[src/rtl/nete_rx_unpack.sv]
// nete_rx_unpack: drains the NETE RX packet FIFO (256-bit words) and the byte-count
// FIFO (one 64-bit entry per packet). Each packet is re-serialised onto a 64-bit
// AXI-Stream with LSB-aligned tkeep and tlast.
//
// Build option: define NETE_RX_UNPACK_STATS_EN to build the packet/byte counters.
// Without it, pkt_count and byte_count are tied to 0.
//
// Ports:
//   clk, reset          clock, synchronous active-high reset
//   fifo_pkt_*          packet FIFO read side (q valid one cycle after rden)
//   fifo_bcnt_*         byte-count FIFO read side (count in q[15:0])
//   m_axis_*            64-bit AXI-Stream master toward the OmniXtend RX datapath
//   err_zero_len        one-cycle pulse when a zero byte count is consumed
//   err_oversize        one-cycle pulse when a byte count exceeds MAX_PKT_BYTES
//   busy                high whenever the FSM is not idle
//   pkt_count           packets emitted (stats build only)
//   byte_count          bytes emitted (stats build only)
module nete_rx_unpack #(
   parameter int unsigned MAX_PKT_BYTES = 2048,
   parameter logic [3:0]  TDEST_VAL     = 4'd0
) (
   input  logic         clk,
   input  logic         reset,
   input  logic [255:0] fifo_pkt_q,
   input  logic         fifo_pkt_empty,
   output logic         fifo_pkt_rden,
   input  logic [63:0]  fifo_bcnt_q,
   input  logic         fifo_bcnt_empty,
   output logic         fifo_bcnt_rden,
   output logic [63:0]  m_axis_tdata,
   output logic [7:0]   m_axis_tkeep,
   output logic         m_axis_tvalid,
   output logic         m_axis_tlast,
   output logic [3:0]   m_axis_tdest,
   input  logic         m_axis_tready,
   output logic         err_zero_len,
   output logic         err_oversize,
   output logic         busy,
   output logic [31:0]  pkt_count,
   output logic [31:0]  byte_count
);

   localparam logic [2:0] IDLE     = 3'd0;
   localparam logic [2:0] BCNT_RD  = 3'd1;
   localparam logic [2:0] BCNT_LAT = 3'd2;
   localparam logic [2:0] PKT_RD   = 3'd3;
   localparam logic [2:0] PKT_LAT  = 3'd4;
   localparam logic [2:0] SEND     = 3'd5;
   localparam logic [2:0] DONE     = 3'd6;

   logic [2:0]   state_q, state_d;
   logic [15:0]  rem_q, rem_d;
   logic [1:0]   lane_q, lane_d;
   logic [255:0] word_q, word_d;

   logic [15:0]  bcnt;
   logic [15:0]  beat_bytes;
   logic         sending;
   logic         beat_last;
   logic         beat_accept;

   // Only the 16-bit count is meaningful; the rest of the entry is ignored.
   logic unused_bcnt_hi;
   assign unused_bcnt_hi = ^fifo_bcnt_q[63:16];

   assign bcnt        = fifo_bcnt_q[15:0];
   assign sending     = (state_q == SEND);
   assign beat_last   = (rem_q <= 16'd8);
   assign beat_bytes  = (rem_q >= 16'd8) ? 16'd8 : rem_q;
   assign beat_accept = sending && m_axis_tready;

   always_comb begin
      state_d = state_q;
      rem_d   = rem_q;
      lane_d  = lane_q;
      word_d  = word_q;
      unique case (state_q)
         IDLE: begin
            if (!fifo_bcnt_empty) state_d = BCNT_RD;
         end
         BCNT_RD: begin
            state_d = BCNT_LAT;
         end
         BCNT_LAT: begin
            rem_d   = bcnt;
            // Oversize packets are flagged but still forwarded.
            state_d = (bcnt == 16'd0) ? DONE : PKT_RD;
         end
         PKT_RD: begin
            if (!fifo_pkt_empty) state_d = PKT_LAT;
         end
         PKT_LAT: begin
            word_d  = fifo_pkt_q;
            lane_d  = 2'd0;
            state_d = SEND;
         end
         SEND: begin
            if (m_axis_tready) begin
               // beat_bytes never exceeds rem_q, so this saturates at zero.
               rem_d  = rem_q - beat_bytes;
               lane_d = lane_q + 2'd1;
               if (beat_last) begin
                  state_d = DONE;
               end else if (lane_q == 2'd3) begin
                  state_d = PKT_RD;
               end
            end
         end
         DONE: begin
            state_d = IDLE;
         end
         default: begin
            state_d = IDLE;
         end
      endcase
   end

   always_ff @(posedge clk) begin
      if (reset) begin
         state_q <= IDLE;
         rem_q   <= 16'd0;
         lane_q  <= 2'd0;
         word_q  <= 256'd0;
      end else begin
         state_q <= state_d;
         rem_q   <= rem_d;
         lane_q  <= lane_d;
         word_q  <= word_d;
      end
   end

   assign fifo_bcnt_rden = (state_q == BCNT_RD);
   assign fifo_pkt_rden  = (state_q == PKT_RD) && !fifo_pkt_empty;

   assign err_zero_len = (state_q == BCNT_LAT) && (bcnt == 16'd0);
   assign err_oversize = (state_q == BCNT_LAT) && (32'(bcnt) > MAX_PKT_BYTES);

   assign busy          = (state_q != IDLE);
   assign m_axis_tvalid = sending;
   assign m_axis_tdest  = TDEST_VAL;
   assign m_axis_tlast  = sending && beat_last;
   assign m_axis_tdata  = sending ? word_q[{lane_q, 6'd0} +: 64] : 64'd0;

   always_comb begin
      m_axis_tkeep = 8'h00;
      if (sending) begin
         m_axis_tkeep = (rem_q >= 16'd8) ? 8'hFF : ((8'd1 << rem_q[2:0]) - 8'd1);
      end
   end

`ifdef NETE_RX_UNPACK_STATS_EN
   logic [31:0] pkt_count_q;
   logic [31:0] byte_count_q;

   always_ff @(posedge clk) begin
      if (reset) begin
         pkt_count_q  <= 32'd0;
         byte_count_q <= 32'd0;
      end else if (beat_accept) begin
         // beat_bytes equals popcount(tkeep) for the current beat.
         byte_count_q <= byte_count_q + 32'(beat_bytes);
         if (beat_last) pkt_count_q <= pkt_count_q + 32'd1;
      end
   end

   assign pkt_count  = pkt_count_q;
   assign byte_count = byte_count_q;
`else
   logic unused_beat_accept;
   assign unused_beat_accept = beat_accept;
   assign pkt_count  = 32'd0;
   assign byte_count = 32'd0;
`endif

endmodule

[config.mk]
export PLATFORM = asap7
export DESIGN_NAME = nete_rx_unpack
export DESIGN_NICKNAME = d
export VERILOG_FILES = /design/src/rtl/nete_rx_unpack.sv
export SDC_FILE = /design/constraint.sdc
export NUM_CORES = 1
export LEC_CHECK = 0
export BUFFER_PORTS_ARGS = -buffer_cell BUFx3_ASAP7_75t_R
export CORE_MARGIN = 1.5
export CORE_UTILIZATION = 45
export CORNER = BC
export CTS_CLUSTER_SIZE = 10
export DETAILED_ROUTE_END_ITERATION = 10
export PLACE_DENSITY = 0.72
export SLEW_MARGIN = 20
export SYNTH_ARGS = -nofsm -noshare
export SYNTH_HDL_FRONTEND = slang
export SYNTH_SLANG_ARGS = --single-unit
[constraint.sdc]
# times in ps, capacitances in fF
create_clock -name clk -period 380 [get_ports clk]
set_input_delay 19 -clock clk [delete_from_list [all_inputs] [get_ports clk]]
set_output_delay 19 -clock clk [all_outputs]
set_load 5 [all_outputs]
==> results of run 1 <==
[repair_timing]
item                                   in CTS  in global routing
hold buffers                              416                497
setup buffers                               0                  0
endpoints found under the hold margin     277                262
[worst paths after layout]
kind	cells past startpoint	to
worst max-delay path	6	m_axis_tdata[35]
worst min-delay path	5	word_q[153]
worst max register to register	6	word_q[28]
worst min register to register	2	word_q[99]
[flip-flops by register name (all words and copies together), names as in the netlist]
signal	cells
rem_q	16
lane_q	2
word_q	256
state_q	3
[cell usage in the layout (no fill, tap or decap), types with 2 or more instances in the layout]
master	count
AND2x2	16
AND2x4	2
AND3x1	11
AND4x1	6
AND4x2	3
AND5x1	2
AO21x1	10
AO221x1	2
AO22x1	4
AO31x2	3
AO32x1	6
AOI211x1	4
AOI21x1	9
BUFx16f	28
BUFx2	924
BUFx3	377
BUFx6f	14
BUFx8	3
DFFHQNx1	275
INVx1	148
INVx2	2
NAND2x1	267
NAND2x2	2
NOR2x1	7
OA211x2	391
OA21x2	76
OR3x1	140
OR4x1	3
TIELOx1	68
[per-layer routing]
metal | vias up | part of all wire [%] | wire length, µm | GRT usage [%]
M1 | 7949 | - | - | -
M2 | 11162 | 32 | 2220 | 25.8
M3 | 1892 | 50 | 3510 | 22.8
M4 | 389 | 12 | 863 | 3.54
M5 | 2 | 6.1 | 426 | 3.85
M6 | 0 | 0.014 | 1 | 0
M7 | - | 0 | 0 | 0
[logic make-up (layout without fill, tap and decap cells)]
logic type | count (synthesis) | after routing | synth area share, %
other cells | 1 | 68 | 0.0213
simple gates | 466 | 466 | 20.2
compound gates | 512 | 512 | 28.8
flops | 277 | 277 | 39.3
buf+inv | 382 | 1499 | 11.6
[cell type report]
cell class,instances,area (µm²)
sequential,277,80.8
clock inverter,1,0.146
tie,68,2.97
inverter,151,6.66
timing repair buffer,1304,102
fill,1781,141
tap,156,4.55
clock buffer,43,10.5
multi-input combinational,978,101
[power groups by stage]
stage / sequential, mW / clock, mW / combinational (mW)
6_report: 2.07 / 1.25 / 2.76
5_1_grt: 2.09 / 1.29 / 2.84
3_5_place_dp: 2.09 / 0 / 2.21
3_3_place_gp: 2.09 / 0 / 2.19
2_1_floorplan: 2.05 / 0 / 2.01
4_1_cts: 2.06 / 1.25 / 2.48
[worst max-delay path, stage by stage, from the launching register on]
cell      delay [ps]
DFFHQNx1          67
INVx1             23
OR3x1             28
INVx2             39
BUFx6f            29
OA21x2            24
BUFx3             17
==> metrics.txt, run 1 <==
Syn Std Cell Area=206 µm²; Worst EP arrival=330 ps; Synth cell types=39; Design Power=6.08 mW; prevailing post-synth register cell=DFFHQNx1; CTS max path bufs=3; count leader, synth=OA211x2; global-route wire length before repair=8930 µm; clk slew on worst S/H paths=10 ps; Detail Route Antenna Nets=0; Port Buffers=355; Max Cap Violations=0; Hold WS=0.969 ps; routed wire length per instance=2.36 µm; Psw=2.06 mW; Crit. Startpoint=state_q[1]; top post-synthesis cells by count=OA211x2, DFFHQNx1, NAND2x1; FP Rows=78; Remaining Overflow, GRT=0; DP HPWL=3800 µm; Relative slew margins=6.13%; share of the synthesized area in the top cell type=39.3%; Placed Area=231 µm²; H-tree level count=1; area delta synth->final=49.9%; Mapped Cells=1638; design area=308 µm²; Logic pwr share=45.4%; status=completed; FFs w/ async S/R, synth=0%; IO Pins=472; Worst VDD drop=8.61 mV; sum of negative setup slack=0 ps; FMAX=2870 MHz; Worst setup SP type=flip-flop; Via-to-Cell Ratio=7.18; PwrDens=19700 mW/mm²; Pre-antenna DRT Iters=4; Pleak=215 nW; n_diodes=0; core area=449 µm²; die footprint=594 µm²; All-Layer GR Usage=11.4%; Area contributors post-synth=DFFHQNx1, OA211x2, NAND2x1; final worst clock skew=9.70 ps; setup ws final=31.4 ps; internal power=4.02 mW; CTS-repair resized insts=0; placed cell count=2021; Clk pwr share=20.5%; minimum clock period=349 ps; Worst Hold Class=primary input to flip-flop; drt drc=0; Final nets=3136; gpl congestion=0.564; Num Clock Sinks=277; Setup-failing EPs final=0; flip-flop and latch count after synthesis=277; Seq pwr share=34.1%; Avg Cell Area, Syn=0.126 µm²; final-report max-slew violation count=0; vias in the first global route=17.0k; Vert. Die Dim=24.4 µm; Critical Path End Type=output pin; largest net degree at the start of global routing=129; DRT Wirelength=7020 µm; Hold Fails Final Rpt=0; routed vias=21.4k; RSZ-0062 raised after global routing=false; share of layout cells above drive strength 1=65.7%; Skew-Pair Late Insertion Delay=78 ps; crit path kind=flip-flop to output pin; CTS Buf Count=31; Die Wd=24.4 µm; register area share after synthesis=39.3%; CTS root buf=BUFx8; Reg-to-Reg Start=state_q[1]; worst-margin pin slew=300 ps; hold path startpoint=fifo_pkt_q[153]; Reg2Reg Setup Slack=73 ps; pre-CTS WS=110 ps; Starting Density=45.8%; sw frac=33.9%; CTS tree=built; final non-filler cell total=2978; area leader, netlist=DFFHQNx1; Layout Utilization=68.6%; Crit Path Max Fanout=28; synthesis warning total=1; WP data required=361 ps; final period utilization=91.7%; Iter 0 DRT Violations=475
Power figures use the tool's default switching activity.
==> run 2: changes to the inputs <==
CORE_MARGIN = unset   (was 1.5)
==> metrics.txt, run 2 (synthesis gave the netlist of run 1 again) <==
Hold Path Sink=word_q[201]; Top reg by flops=word_q; Worst Hold Class=primary input to flip-flop; Pleak=215 nW; gpl congestion=0.572; pre-CTS WS=112 ps; clk slew on worst S/H paths=10 ps; IO Pins=472; Remaining Overflow, GRT=0; reg2reg path depth=6; leading cell type in the layout, fill and taps excluded=BUFx2; DRT Wirelength=6740 µm; CTS max path bufs=3; Worst VDD drop=10.9 mV; PwrDens=19700 mW/mm²; minimum clock period=340 ps; cells along the critical path=BUFx3 -> NAND2x1 -> OA211x2 -> OA21x2 -> BUFx3; DP HPWL=3620 µm; Iter 0 DRT Violations=576; routed vias=21.3k; status=completed; CTS-repair resized insts=0; WHS Path Cells=5; vias in the first global route=17.1k; RSZ-0062 raised after global routing=false; CTS root buf=BUFx8; Hold WS=2.03 ps; CP max stage delay=95 ps; Max Cap Violations=0; Crit Path Max Fanout=49; FILL cells=1799; Hold Fails Final Rpt=0; CP bufs+invs=2; Pre-antenna DRT Iters=6; R2R Path End=word_q[47]; Setup-failing EPs final=0; slowest CP cell=DFFHQNx3; most frequent cells in the layout=BUFx2, OA211x2, BUFx3; Relative slew margins=32.2%; All-Layer GR Usage=12.1%; Reg2Reg Setup Slack=90 ps; Critical Path End Type=output pin; n_diodes=0; worst-margin pin slew=217 ps; area delta synth->final=50.1%; CTS Buf Count=31; CTS tree=built; core area=449 µm²; sum of negative setup slack=0 ps; FP Rows=78; Vert. Die Dim=23.4 µm; die footprint=546 µm²; WP data required=361 ps; Worst setup SP type=flip-flop; Largest regs=word_q: 256 flops, rem_q: 16 flops, state_q: 3 flops; routed wire length per instance=2.26 µm; crit path kind=flip-flop to output pin; Skew-Pair Late Insertion Delay=75 ps; Die Wd=23.4 µm; Num Clock Sinks=277; final worst clock skew=7.26 ps; H-tree level count=1; Detail Route Antenna Nets=0; hold path startpoint=fifo_pkt_q[201]; CP delay by family, top=flip-flops; Placed Area=231 µm²; CTS Hold Bufs=416; Via-to-Cell Ratio=7.16; final-report max-slew violation count=0; setup ws final=40.3 ps; Port Buffers=355; max FFs per register=256; share of layout cells above drive strength 1=65.8%; drt drc=0; Starting Density=45.8%; Top cell by count, worst path=BUFx3; design area=309 µm²; Worst EP arrival=321 ps; global-route wire length before repair=8860 µm; Final nets=3141; final period utilization=89.4%; Reg-to-Reg Start=state_q[1]; FMAX=2940 MHz; largest net degree at the start of global routing=133; Post-CTS Setup Inserts=0
run 2: changes by cell type in the layout (fill, tap and decap cells not counted), sizes merged:
cell  previous run  this run
BUF           1347      1352
run 2: final cells by class:
cell class | count | area, µm² | share of cell area, %
tie | 68 | 2.97 | 0.964
timing repair buffer | 1309 | 102 | 33.0
clock buffer | 43 | 10.5 | 3.42
clock inverter | 1 | 0.146 | 0.0473
sequential | 277 | 80.8 | 26.2
tap | 156 | 4.55 | 1.47
inverter | 151 | 6.66 | 2.16
multi-input combinational | 978 | 101 | 32.7
run 2: routing by layer:
| metal | up-vias | wire [µm] | GRT usage (%) |
|---|---|---|---|
| M1 | 7959 | - | - |
| M2 | 11048 | 2090 | 27.4 |
| M3 | 1956 | 3420 | 24.2 |
| M4 | 378 | 841 | 3.84 |
| M5 | 2 | 393 | 3.82 |
| M6 | 2 | 0 | 0 |
| M7 | - | 3 | 0 |
run 2: stage by stage:
step	utilization, %	power (mW)	std cells
after floorplan	-	4.06	1705
after global placement	51.5	4.29	2027
after detailed placement	51.5	4.31	2027
after CTS	60.6	5.79	2487
after global routing	68.7	6.22	2983
final	68.7	6.07	2983
run 2: how the worst max path moves through the flow:
| stage | slack (ps) | endpoint | start | cells past startpoint |
|---|---|---|---|---|
| finish | 40 | m_axis_tdata[23] | lane_q[0] | 5 |
| global route | 34 | m_axis_tdata[23] | lane_q[0] | 5 |
| CTS | 47 | m_axis_tdata[32] | state_q[1] | 6 |
| detailed placement | 112 | rem_q[14] | state_q[1] | 5 |
| global placement | 113 | rem_q[14] | state_q[1] | 5 |
| floorplan | 177 | m_axis_tkeep[1] | rem_q[11] | 8 |
run 2: report_power, final:
part	switching [mW]	leakage, nW	total [mW]	internal, mW
combinational	1.33	159	2.75	1.42
clock	0.471	10.4	1.25	0.774
sequential	0.253	45.5	2.07	1.82
run 2: worst min-delay path: stages:
cell	delay, ps
BUFx2	10
BUFx3	11
BUFx2	11
OR3x1	10
OA211x2	17
==> run 3: changes to the inputs <==
ABC_AREA = 1   (was unset)
==> metrics.txt, run 3 <==
status=completed; global-route wire length before repair=8070 µm; Reg2Reg Setup Slack=104 ps; Avg Cell Area, Syn=0.134 µm²; Worst EP arrival=324 ps; FFs w/ async S/R, synth=0%; Syn Std Cell Area=195 µm²; CTS max path bufs=3; Final nets=2907; n_diodes=0; worst-margin pin slew=168 ps; Num Clock Sinks=277; flip-flop and latch count after synthesis=277; share of layout cells above drive strength 1=63.0%; core area=427 µm²; final non-filler cell total=2748; FP Rows=76; Max Cap Violations=0; Vert. Die Dim=22.8 µm; final period utilization=90.1%; Remaining Overflow, GRT=0; Synth cell types=32; Top reg by flops=word_q; CTS tree=built; vias in the first global route=15.9k; CTS Buf Count=35; routed vias=18.9k; placed cell count=1856; synthesis warning total=1; Starting Density=45.7%; area leader, netlist=DFFHQNx1; Pleak=188 nW; Skew-Pair Late Insertion Delay=71 ps; FMAX=2920 MHz; area delta synth->final=48.7%; share of the synthesized area in the top cell type=41.4%; top post-synthesis cells by count=NAND2x1, DFFHQNx1, OA211x2; WP data required=361 ps; Detail Route Antenna Nets=0; PwrDens=20500 mW/mm²; Area contributors post-synth=DFFHQNx1, OA211x2, NAND2x1; Worst setup SP type=flip-flop; gpl congestion=0.556; Critical Path End Type=output pin; Pre-antenna DRT Iters=4; sum of negative setup slack=0 ps; Largest regs=word_q: 256 flops, rem_q: 16 flops, state_q: 3 flops; Placed Area=221 µm²; Crit Path Max Fanout=34; routed wire length per instance=2.15 µm; IO Pins=472; Via-to-Cell Ratio=6.87; H-tree level count=2; DP HPWL=3270 µm; pre-CTS WS=108 ps; setup ws final=37.5 ps; die footprint=521 µm²; register area share after synthesis=41.4%; Mapped Cells=1457; leading cell type in the layout, fill and taps excluded=BUFx2; All-Layer GR Usage=11.7%; Relative slew margins=47.4%; largest net degree at the start of global routing=81; crit path kind=flip-flop to output pin; Iter 0 DRT Violations=481; design area=290 µm²; Worst VDD drop=7.64 mV; Worst Hold Class=primary input to flip-flop; CTS root buf=BUFx4; CTS-repair resized insts=0; prevailing post-synth register cell=DFFHQNx1; Setup-failing EPs final=0; Die Wd=22.8 µm; drt drc=0; Hold Fails Final Rpt=0; Port Buffers=355; count leader, synth=NAND2x1; most frequent cells in the layout=BUFx2, BUFx3, NAND2x1; final worst clock skew=4.08 ps; max FFs per register=256; DRT Wirelength=5920 µm; clk slew on worst S/H paths=12 ps; RSZ-0062 raised after global routing=false; final-report max-slew violation count=0; minimum clock period=343 ps
[run 3: cell families (layout without fill, tap and decap cells)]
| kind of cell | after synthesis | in the layout | share of synthesized area [%] |
|---|---|---|---|
| other | 1 | 68 | 0.0224 |
| XOR/XNOR | 1 | 1 | 0.0822 |
| flip-flops | 277 | 277 | 41.4 |
| AO/OA/AOI/OAI | 592 | 592 | 34.0 |
| AND/OR/NAND/NOR | 341 | 341 | 15.5 |
| buffers and inverters | 245 | 1317 | 8.93 |
[run 3: cell type report]
type	count	area (µm²)
fill	1769	136
tie	68	2.97
inverter	41	1.95
timing repair buffer	1225	95.4
tap	152	4.43
sequential	277	80.8
multi-input combinational	934	96.9
clock buffer	51	7.74
[run 3: metal layers]
| layer | vias to the layer above | routed length [µm] | global-route usage (%) |
|---|---|---|---|
| M7 | - | 0 | 0 |
| M6 | 0 | 0 | 0 |
| M5 | 0 | 293 | 4.82 |
| M4 | 293 | 648 | 4.06 |
| M3 | 1418 | 2950 | 22.6 |
| M2 | 9922 | 2030 | 26.1 |
| M1 | 7258 | - | - |
[run 3: metrics by stage]
stage | power (mW) | hold slack, ps | util, %
floorplan | 4.23 | 23.8 | -
global placement | 4.44 | 37.7 | 51.8
finish | 5.93 | 3.50 | 68.0
detailed placement | 4.46 | 37.9 | 51.8
CTS | 5.58 | -37.1 | 60.2
global route | 6.10 | -3.08 | 68.0
[run 3: final timing paths]
| kind | from | to | cells after the start |
|---|---|---|---|
| max | state_q[2] | m_axis_tdata[20] | 4 |
| min | fifo_pkt_q[209] | word_q[209] | 5 |
| max reg2reg | state_q[2] | rem_q[6] | 8 |
| min reg2reg | rem_q[11] | rem_q[11] | 1 |
[run 3: what timing repair did]
item	CTS	global route
setup endpoints to repair	0	0
hold endpoints to repair	277	262
setup buffers	0	0
hold buffers	382	459
[run 3: worst max-delay path: stages (launching register included)]
cell	delay (ps)
DFFHQNx1	53
OR3x4	67
BUFx3	52
AOI21x1	27
BUFx3	22
[run 3: where the power goes]
part / leakage (nW) / internal, mW / total [mW] / switching (mW)
Clock: 6.55 / 0.508 / 0.904 / 0.396
Sequential: 45.4 / 1.86 / 2.16 / 0.309
Combinational: 136 / 1.53 / 2.87 / 1.33
Total: 188 / 3.89 / 5.93 / 2.04
